## src/rtl/id_ex_ctrl_stage.sv

```systemverilog
// ID/EX control stage: registers the decode control word into EX,
// inserts load-use bubbles and holds EX for the multi-cycle multiplier.
module id_ex_ctrl_stage #(
    parameter int MULT_LAT   = 4,
    parameter int REG_ADDR_W = 5
) (
    input  logic                  clk,
    input  logic                  rst,
    input  logic [1:0]            id_alu_op,
    input  logic                  id_reg_dst,
    input  logic                  id_branch,
    input  logic                  id_mem_read,
    input  logic                  id_mem_2_reg,
    input  logic                  id_mem_write,
    input  logic                  id_alu_src,
    input  logic                  id_reg_write,
    input  logic                  id_jump,
    input  logic                  id_flush,
    input  logic                  id_is_mult,
    input  logic [REG_ADDR_W-1:0] id_rs1,
    input  logic [REG_ADDR_W-1:0] id_rs2,
    input  logic [REG_ADDR_W-1:0] id_rd,
    output logic [1:0]            ex_alu_op,
    output logic                  ex_reg_dst,
    output logic                  ex_branch,
    output logic                  ex_mem_read,
    output logic                  ex_mem_2_reg,
    output logic                  ex_mem_write,
    output logic                  ex_alu_src,
    output logic                  ex_reg_write,
    output logic                  ex_jump,
    output logic                  ex_is_mult,
    output logic [REG_ADDR_W-1:0] ex_rd,
    output logic                  pc_write,
    output logic                  if_id_write,
    output logic                  if_id_flush,
    output logic                  mult_done
);

    typedef enum logic {RUN, MULT_HOLD} state_e;

    typedef struct packed {
        logic [1:0]            alu_op;
        logic                  reg_dst;
        logic                  branch;
        logic                  mem_read;
        logic                  mem_2_reg;
        logic                  mem_write;
        logic                  alu_src;
        logic                  reg_write;
        logic                  jump;
        logic                  is_mult;
        logic [REG_ADDR_W-1:0] rd;
    } ex_ctrl_t;

    localparam logic [3:0] LAT_M1 = 4'(MULT_LAT - 1);

    state_e     state_q, state_d;
    logic [3:0] cnt_q, cnt_d;
    ex_ctrl_t   ctrl_q, ctrl_d;
    ex_ctrl_t   id_w;
    logic       load_use;
    logic       mult_stall;
    logic       stall;

    assign id_w = {id_alu_op, id_reg_dst, id_branch, id_mem_read,
                   id_mem_2_reg, id_mem_write, id_alu_src,
                   id_reg_write, id_jump, id_is_mult, id_rd};

    assign load_use = ctrl_q.mem_read
                    & (ctrl_q.rd != '0)
                    & ((ctrl_q.rd == id_rs1) | (ctrl_q.rd == id_rs2));

    // HOLD is entered and left together with a nonzero counter
    assign mult_stall = (state_q == MULT_HOLD);
    assign stall      = mult_stall | load_use;

    always_comb begin
        state_d = state_q;
        cnt_d   = cnt_q;
        ctrl_d  = ctrl_q;
        if (mult_stall) begin
            cnt_d = cnt_q - 4'd1;
            if (cnt_q == 4'd1) begin
                state_d = RUN;
            end
        end else if (load_use) begin
            ctrl_d = '0;
        end else begin
            ctrl_d = id_w;
            if (id_is_mult && (MULT_LAT > 1)) begin
                cnt_d   = LAT_M1;
                state_d = MULT_HOLD;
            end
        end
    end

    always_ff @(posedge clk) begin
        if (rst) begin
            state_q <= RUN;
            cnt_q   <= '0;
            ctrl_q  <= '0;
        end else begin
            state_q <= state_d;
            cnt_q   <= cnt_d;
            ctrl_q  <= ctrl_d;
        end
    end

    assign ex_alu_op    = ctrl_q.alu_op;
    assign ex_reg_dst   = ctrl_q.reg_dst;
    assign ex_branch    = ctrl_q.branch;
    assign ex_mem_read  = ctrl_q.mem_read;
    assign ex_mem_2_reg = ctrl_q.mem_2_reg;
    assign ex_mem_write = ctrl_q.mem_write;
    assign ex_alu_src   = ctrl_q.alu_src;
    assign ex_reg_write = ctrl_q.reg_write;
    assign ex_jump      = ctrl_q.jump;
    assign ex_is_mult   = ctrl_q.is_mult;
    assign ex_rd        = ctrl_q.rd;

    assign pc_write    = ~stall;
    assign if_id_write = ~stall;
    assign if_id_flush = id_flush & ~stall;
    assign mult_done   = ctrl_q.is_mult & (cnt_q == 4'd0);

endmodule
```

## config.mk

```make
export PLATFORM = ihp-sg13g2
export DESIGN_NAME = id_ex_ctrl_stage
export DESIGN_NICKNAME = d
export VERILOG_FILES = /design/src/rtl/id_ex_ctrl_stage.sv
export SDC_FILE = /design/constraint.sdc
export NUM_CORES = 1
export LEC_CHECK = 0
export ABC_CLOCK_PERIOD_IN_PS = 2500
export BUFFER_PORTS_ARGS = -buffer_cell sg13g2_buf_2
export CORE_MARGIN = 25
export CORE_UTILIZATION = 53
export CTS_CLUSTER_DIAMETER = 50
export DETAILED_ROUTE_END_ITERATION = 8
export GPL_ROUTABILITY_DRIVEN = 0
export GPL_TIMING_DRIVEN = 0
export PLACE_DENSITY = 0.89
export SLEW_MARGIN = 20
export SYNTH_ARGS = -nofsm -noshare
export SYNTH_HDL_FRONTEND = slang
export SYNTH_SLANG_ARGS = --single-unit
```

## constraint.sdc

```tcl
create_clock -name clk -period 2.5 [get_ports clk]
set_clock_uncertainty 0.2 [all_clocks]
set_input_delay 0.25 -clock clk [delete_from_list [all_inputs] [get_ports clk]]
set_output_delay 0.25 -clock clk [all_outputs]
set_load 0.03 [all_outputs]
```

==> results of run 1 <==
==> path summary, 6_finish.rpt <==
path                            cells past startpoint    startpoint            to
worst min-delay path                                3     id_branch     ex_branch
worst max-delay path                               11      ex_rd[0]      pc_write
worst min register to register                      2  ex_mem_write  ex_mem_write
worst max register to register                      9      ex_rd[0]  ex_reg_write
==> placed cells by master (no fill, tap or decap) <==
cell type  instances
a21o_1             3
a21oi_1            1
a221oi_1           1
a22oi_1            1
and2_1             5
buf_1             10
buf_16             1
buf_2             53
buf_4              1
dfrbpq_1          21
inv_1              6
nand2_1           18
nand2b_1          17
nor2_1             6
nor2_2             1
nor2b_1            1
nor3_1             2
nor3_2             2
o21ai_1           21
or4_1              1
tiehi             21
xor2_1            12
==> per-layer routing <==
metal   routed length (um)  track usage [%]  share of wire [%]
Metal3                1547            6.553                 33
Metal4                 104                0                2.2
Metal5                   0                0                  0
Metal2                3059            16.06                 65
==> cell usage after synthesis (all sizes together) (3+ instances only) <==
master and instances:
dfrbpq 21, o21ai 21, nand2 18, nand2b 17, xor2 12, nor2 7, buf 6, and2 5
nor3 4, a21o 3, inv 3
==> final cells by class <==
class	instances	area [sq um]
clock buffer	5	45.36
timing repair buffer	54	479.0
tie	21	152.4
fill	190	992.5
sequential	21	1029
inverter	3	16.33
multi-input combinational	92	896.3
buffer	6	88.91
clock inverter	3	16.33
==> cell families (layout without fill, tap and decap cells) <==
family / Yosys count / in the layout
XOR/XNOR: 12 / 12
other: 1 / 21
AO/OA/AOI/OAI: 27 / 27
buffers and inverters: 9 / 71
flip-flops: 21 / 21
AND/OR/NAND/NOR: 53 / 53
==> metrics by stage <==
step	utilization, %	area, sq um
floorplan	-	2183
global placement	70.46	2618
detailed placement	71.63	2662
CTS	73.29	2723
global route	73.29	2723
finish	73.29	2723
==> power groups by stage <==
| stage | clock network (mW) | registers, mW | logic (mW) |
|---|---|---|---|
| 6_report | 0.115 | 0.511 | 0.164 |
| 5_1_grt | 0.132 | 0.514 | 0.178 |
| 4_1_cts | 0.119 | 0.511 | 0.165 |
| 3_5_place_dp | 0 | 0.519 | 0.164 |
| 3_3_place_gp | 0 | 0.517 | 0.153 |
| 2_1_floorplan | 0 | 0.536 | 0.0826 |
==> critical path: cells and delay by family, from the launching register on <==
family,cells,cell delay [ns]
flops,1,0.25
simple gates,1,0.11
buf+inv,7,0.87
compound gates,2,0.24
xor+xnor,1,0.14
==> run metrics, run 1 <==
Via density=4.761; ys flop type=dfrbpq_1; Die Area=12550 sq um; share of cells above drive strength 1=28.29%; First-pass DRT Iterations=4; area of the core=3716 sq um; vias in the first global route=1024; sw frac=22.98%; FMAX=443.7 MHz; Final Hold Viols=0; first-pass GRT wire length=7.005 mm; post-DP HPWL=4.028 mm; Peak VDD IR=1878 uV; CTS max path bufs=2; max reg flops=5; routed via count=976; routed len/inst=22.98 um; area fraction of the dominant cell type after synthesis=50.49%; post-synthesis xor/xnor area fraction=8.549%; CP endpoint kind=output port; post-synthesis simple-gate area fraction=22.53%; final net count=233; Crit Path Class=flop to output port; Mapped Cells=123; synthesized area=2038 sq um; cell-internal power=0.6079 mW; Die Y=112.0 um; ant diodes=0; Synth-to-Final Area Change=33.66%; syn avg cell area=16.57 sq um; reg2reg setup slack=0.71 ns; Min-Delay Path Class=input port to flop; num ports=49; CTS tree=done; die width=112.0 um; largest area contributor in the synthesized netlist=dfrbpq_1; Required @ worst endpoint=2.05 ns; # Taps=0; max-cap check violation count=0; hold slack=0.02020 ns; Worst Path Max Fanout=8; Period Utilization, post-route=90.16%; setup repair after global routing missed its margin=false; Final Setup Violations=0; CTS clk-pin slew, worst paths=0.07 ns; Finished Layout Cells=205; combinational share of power=20.7%; GR Overflow Total=0; final worst setup slack=0.2461 ns; Seq cells post-synth=21; final wirelength=4.711 mm; max-fanout violation count=0; GRT Util Overall=5.353%; Slew Limit Fails=0; static leakage=76.01 nW; final setup TNS=0 ns; worst slew pin tran=0.2333 ns; Pwr Total=0.7895 mW; Initial Utilization=54.83%; pin count of the biggest net entering global routing=9; Crit path top cell by count=buf_1; Synth cell types=21; crit-path max cell delay=0.25 ns; CTS resizes=0; power density over the cells=289.9 nW/um^2; Compound-Gate Fraction of Synth Area=12.91%; P_sw=0.1815 mW; # placed instances=197; clock power share=14.5%; worst-path cell with the longest stage delay=dfrbpq_1; row cnt=16; sequential fraction of the synthesis area=50.49%; type of origin of the critical path=flop; clock tree sinks=21; ANT nets after route=0; Reg power frac=64.7%; Synth Warn #=1; worst relative slew slack=90.70%; crit path DAT=1.80 ns; main combinational cell family by area after synthesis=simple AND/OR/NAND/NOR gates; CTS Buf Count=5; min cycle time layout=2.254 ns; DP Worst Slack=0.4187 ns; Synth area leaders=dfrbpq_1 (50%), o21ai_1 (9.4%), xor2_1 (8.5%); CTS root buffer=buf_2; crit path cell chain=xor2_1, nor3_2, a22oi_1, o21ai_1, buf_4, buf_1, buf_16, buf_1, inv_1, buf_1, buf_2; mux contribution to synthesized area=0%; Post-CTS Setup Inserts=0; outcome=finished, final reports clean; Hold-fix buffers, CTS=0; Residual DRC=0; port buffer count=48; H-tree depth=2; latest clock arrival within the worst-skew pair=0.20 ns; 1st-iter DRT viols=85; initial antenna violation count=0
Note: power is estimated with default switching activity, not from simulation.
==> run 2, diff against run 1 <==
Settings changed: CELL_PAD_IN_SITES_DETAIL_PLACEMENT from default to 0, CELL_PAD_IN_SITES_GLOBAL_PLACEMENT from default to 1, CORE_UTILIZATION 53 to 41, PLACE_DENSITY 0.89 to 0.9.
==> run metrics, run 2 (synthesized netlist as in run 1, its figures left out) <==
setup repair after global routing missed its margin=false; fillers=286 (+51%); CTS tree=done; outcome=finished, final reports clean; multi-input combinational cell area=896.3 sq um (unchanged); First-pass DRT Iterations=4 (unchanged); cell-internal power=0.6441 mW (+5.9%); sw frac=22.44% (-0.55 points); CTS root buffer=buf_4; H-tree depth=2 (unchanged); Finished Layout Cells=205 (unchanged); Reg power frac=61.8% (-2.9 points); latest clock arrival within the worst-skew pair=0.19 ns (about the same); Final Hold Viols=0 (unchanged); routed via count=1001 (+2.6%); share of cells above drive strength 1=28.29% (unchanged); CP endpoint kind=output port; clock power share=18.7% (+4.2 points); Slew Limit Fails=0 (unchanged); gr busiest metal=Metal2; area of the core=4736 sq um (+27%); num ports=49 (unchanged); type of origin of the critical path=flop; 1st-iter DRT viols=21 (-75%); CTS resizes=0 (unchanged); Crit Path Class=flop to output port; Via density=4.883 (+2.6%); Metal2 GRT Util=12.84% (-3.2 points); CTS clk-pin slew, worst paths=0.04 ns (-0.03 ns); die width=120.5 um (+7.6%); Die Y=120.5 um (+7.6%); Residual DRC=0 (unchanged); GR Overflow Total=0 (unchanged); max-fanout violation count=0 (unchanged); max-cap check violation count=0 (unchanged); routed len/inst=23.00 um (about the same); Synth-to-Final Area Change=35.00%; Post-CTS Setup Inserts=0 (unchanged); initial antenna violation count=0 (unchanged); hold slack=0.02884 ns (+0.008639 ns); Metal4 GRT Util=0.1321% (+0.13 points); ant diodes=0 (unchanged); worst relative slew slack=91.23% (+0.53 points); Hold-fix buffers, CTS=0 (unchanged); GRT Metal3 Usage=6.888% (+0.34 points); Final Setup Violations=0 (unchanged); first-pass GRT wire length=7.322 mm (+4.5%); max reg flops=5 (unchanged); most common cell after layout, fill and taps aside=buf_2; Worst Path Max Fanout=8 (unchanged); FMAX=452.5 MHz (+2.0%); Peak VDD IR=5272 uV (+180%); Period Utilization, post-route=88.39% (-1.8 points); port buffer count=48 (unchanged); Layout Utilization=58.08% (-15 points); commonest cells after routing, fill and taps aside=buf_2 (48), o21ai_1 (21), dfrbpq_1 (21), tiehi (21), nand2_1 (18); # placed instances=197 (unchanged); CTS max path bufs=2 (unchanged); crit path DAT=1.76 ns (-0.04 ns); min cycle time layout=2.210 ns (-0.04417 ns); GRT Util Overall=4.780% (-0.57 points); ANT nets after route=0 (unchanged); static leakage=134.2 nW (+76%); Initial Utilization=43.03% (-12 points); power density over the cells=302.0 nW/um^2 (+4.2%); combinational share of power=19.5% (-1.2 points); post-DP HPWL=4.001 mm (-0.67%); clock tree sinks=21 (unchanged); Die Area=14520 sq um (+16%); # Taps=0 (unchanged); final wirelength=4.714 mm (about the same); row cnt=18 (+2); final setup TNS=0 ns (unchanged); Required @ worst endpoint=2.05 ns (about the same); pin count of the biggest net entering global routing=9 (unchanged); worst slew pin tran=0.2200 ns (-0.01329 ns); final net count=233 (unchanged); Min-Delay Path Class=input port to flop; FF/Latch Area=1029 sq um (unchanged); P_sw=0.1864 mW (+2.7%); vias in the first global route=1049 (+2.4%); CTS Buf Count=5 (unchanged)
-- run 2: cell count changes in the layout (fill, tap and decap cells not counted) --
| cell | change |
|---|---|
| buf_2 | -5 |
| buf_4 | +5 |
-- run 2: layout make-up --
cell class / instances / share of cell area (%)
buffer: 6 / 3.232
clock buffer: 5 / 2.639
clock inverter: 3 / 0.5937
inverter: 3 / 0.5937
multi-input combinational: 92 / 32.59
sequential: 21 / 37.40
tie: 21 / 5.541
timing repair buffer: 54 / 17.41
-- run 2: per-stage QoR --
stage	cell area [sq um]	power, mW	setup WS, ns
2_1_floorplan	2183	0.6190	0.8707
3_3_place_gp	2618	0.6724	0.8668
3_5_place_dp	2662	0.6825	0.4298
4_1_cts	2751	0.8361	0.2767
5_1_grt	2751	0.8672	0.1182
6_report	2751	0.8306	0.2903
-- run 2: final timing paths --
path / endpoint / cells past startpoint / from / slack (ns)
worst max-delay path: pc_write / 11 / ex_rd[0] / 0.29
worst min-delay path: ex_rd[2] / 3 / id_rd[2] / 0.03
worst max register to register: ex_mem_2_reg / 9 / ex_rd[0] / 0.77
worst min register to register: ex_alu_op[0] / 2 / ex_alu_op[0] / 0.09
-- run 2: critical path: stages, from the launching register on --
cell      delay (ns)
dfrbpq_1        0.23
xor2_1          0.13
nor3_2          0.10
a22oi_1         0.11
o21ai_1         0.12
buf_4           0.12
buf_1           0.20
buf_16          0.13
buf_1           0.16
inv_1           0.07
buf_1           0.07
buf_2           0.11
-- run 2: power by group through the flow --
stage	logic, mW	registers (mW)	clock network (mW)
2_1_floorplan	0.0826	0.536	0
3_3_place_gp	0.155	0.518	0
3_5_place_dp	0.163	0.519	0
4_1_cts	0.164	0.514	0.158
5_1_grt	0.179	0.517	0.171
6_report	0.162	0.513	0.155
-- run 2: per-layer routing --
metal / vias to the layer above / routed length (um)
Metal1: 566 / -
Metal2: 424 / 2666
Metal3: 11 / 1986
Metal4: 0 / 60
Metal5: - / 0
==> run 3, diff against run 2 <==
==> constraint.sdc (replaced) <==
create_clock -name clk -period 2.5 [get_ports clk]
set_clock_uncertainty 0.2 [all_clocks]
set_input_delay 0.5 -clock clk [delete_from_list [all_inputs] [get_ports clk]]
set_output_delay 0.5 -clock clk [all_outputs]
set_load 0.03 [all_outputs]
==> run metrics, run 3 (synthesized netlist as in run 1, its figures left out) <==
outcome=finished, final reports clean; commonest cells after routing, fill and taps aside=buf_2 (49), o21ai_1 (21), dfrbpq_1 (21), tiehi (21), nand2_1 (18); Required @ worst endpoint=1.80 ns (-0.25 ns); r2r worst-path depth=9 (unchanged); ANT nets after route=0 (unchanged); RR Startpoint=ex_rd[0]; final wirelength=4.715 mm (about the same); Min-Delay Path Class=flop to flop; Period Utilization, post-route=94.74% (+6.4 points); Crit Path Class=input port to output port; CTS root buffer=buf_4; final setup TNS=0 ns (unchanged); Post-CTS Setup Inserts=0 (unchanged); Hold Startpoint=ex_alu_op[0]; static leakage=134.5 nW (+0.24%); fillers=283 (-1.0%); Worst Path Max Fanout=8 (unchanged); FMAX=422.2 MHz (-6.7%); worst slew pin tran=0.2053 ns (-0.01471 ns); Final Hold Viols=0 (unchanged); Final Setup Violations=0 (unchanged); CTS Buf Count=5 (unchanged); type of origin of the critical path=input port; vias in the first global route=1050 (+0.095%); row cnt=18 (unchanged); # placed instances=197 (unchanged); power density over the cells=301.8 nW/um^2 (about the same); latest clock arrival within the worst-skew pair=0.19 ns (about the same); worst relative slew slack=91.81% (+0.59 points); GR Overflow Total=0 (unchanged); Hold-fix buffers, CTS=0 (unchanged); CTS max path bufs=2 (unchanged); area of the core=4736 sq um (unchanged); Die Area=14520 sq um (unchanged); routed len/inst=23.00 um (about the same); Die Y=120.5 um (unchanged); WHS Path Cells=2 (-1); reg2reg setup slack=0.97 ns (+0.20 ns); pin count of the biggest net entering global routing=9 (unchanged); Synth-to-Final Area Change=35.44%; Peak VDD IR=2874 uV (-45%); max-cap check violation count=0 (unchanged); GRT Util Overall=4.780% (unchanged); hold path endpoint=ex_alu_op[0]; Residual DRC=0 (unchanged); most common cell after layout, fill and taps aside=buf_2; ant diodes=0 (unchanged); Layout Utilization=58.28% (+0.19 points); 1st-iter DRT viols=26 (+24%); crit path DAT=1.67 ns (-0.09 ns); num ports=49 (unchanged); Finished Layout Cells=205 (unchanged); CTS tree=done; setup repair after global routing missed its margin=false; CTS clk-pin slew, worst paths=0.04 ns (about the same); FF/Latch Area=1029 sq um (unchanged); Via density=4.849 (-0.70%); die width=120.5 um (unchanged); First-pass DRT Iterations=4 (unchanged); post-DP HPWL=4.001 mm (unchanged); min cycle time layout=2.368 ns (+0.1588 ns); Reg2Reg Capture Point=ex_mem_2_reg; max-fanout violation count=0 (unchanged); routed via count=994 (-0.70%); initial antenna violation count=0 (unchanged); clock tree sinks=21 (unchanged); CP endpoint kind=output port; multi-input combinational cell area=896.3 sq um (unchanged); share of cells above drive strength 1=29.27% (+0.98 points); # Taps=0 (unchanged); port buffer count=48 (unchanged); H-tree depth=2 (unchanged); first-pass GRT wire length=7.329 mm (about the same); final net count=233 (unchanged); Initial Utilization=43.03% (unchanged); max reg flops=5 (unchanged); Slew Limit Fails=0 (unchanged)
-- run 3: changes by cell type in the layout (fill, tap and decap cells not counted) --
| cell | delta |
|---|---|
| buf_4 | +1 |
| buf_2 | +1 |
| buf_1 | -2 |
-- run 3: critical path, cell delays in order --
cell,delay [ns]
buf_2,0.06
xor2_1,0.10
nor3_2,0.10
a22oi_1,0.11
o21ai_1,0.12
buf_4,0.12
buf_4,0.12
buf_16,0.08
buf_2,0.12
inv_1,0.06
buf_1,0.07
buf_2,0.11
-- run 3: final cells by class --
type / count / area share (%)
Multi-Input combinational cell: 92 / 32.48
Buffer: 6 / 3.222
Timing Repair Buffer: 54 / 17.69
Clock buffer: 5 / 2.630
Sequential cell: 21 / 37.28
Inverter: 3 / 0.5917
Tie cell: 21 / 5.523
Clock inverter: 3 / 0.5917
-- run 3: through the flow --
stage               hold slack [ns]  power [mW]  setup WS [ns]  area [sq um]
floorplan                    0.1138      0.6190         0.4382          2183
global placement            0.07199      0.6724         0.3668          2618
global route                 0.1114      0.8691        0.02350          2760
finish                      0.08869      0.8328         0.1315          2760
detailed placement          0.07918      0.6825       -0.07025          2662
CTS                         0.09430      0.8365        0.01984          2752
-- run 3: how the worst max path moves through the flow --
stage               startpoint        to  slack (ns)  depth (start not counted)
finish               id_rs1[0]  pc_write        0.13                         12
global route         id_rs2[2]  pc_write        0.02                         12
global placement     id_rs2[2]  pc_write        0.37                         10
floorplan            id_rs1[0]  pc_write        0.44                          8
detailed placement   id_rs2[2]  pc_write       -0.07                         12
CTS                  id_rs2[2]  pc_write        0.02                         12
-- run 3: report_power, final --
part           switching (mW)  internal (mW)
Clock                  0.0783         0.0773
Sequential             0.0195          0.494
Combinational          0.0889         0.0752
-- run 3: layer usage --
metal   vias to the layer above  track usage (%)  wire [um]  share of wire, %
Metal1                      566                -          -                 -
Metal2                      417            12.84       2667                57
Metal3                       11            6.888       1986                42
Metal4                        0           0.1321         60               1.3
Metal5                        -                0          0                 0
-- run 3: timing repair --
item | 4_1_cts | 5_1_grt
gates cloned | 0 | 0
endpoints found under the setup margin | 3 | 3
resized for setup | 1 | 2
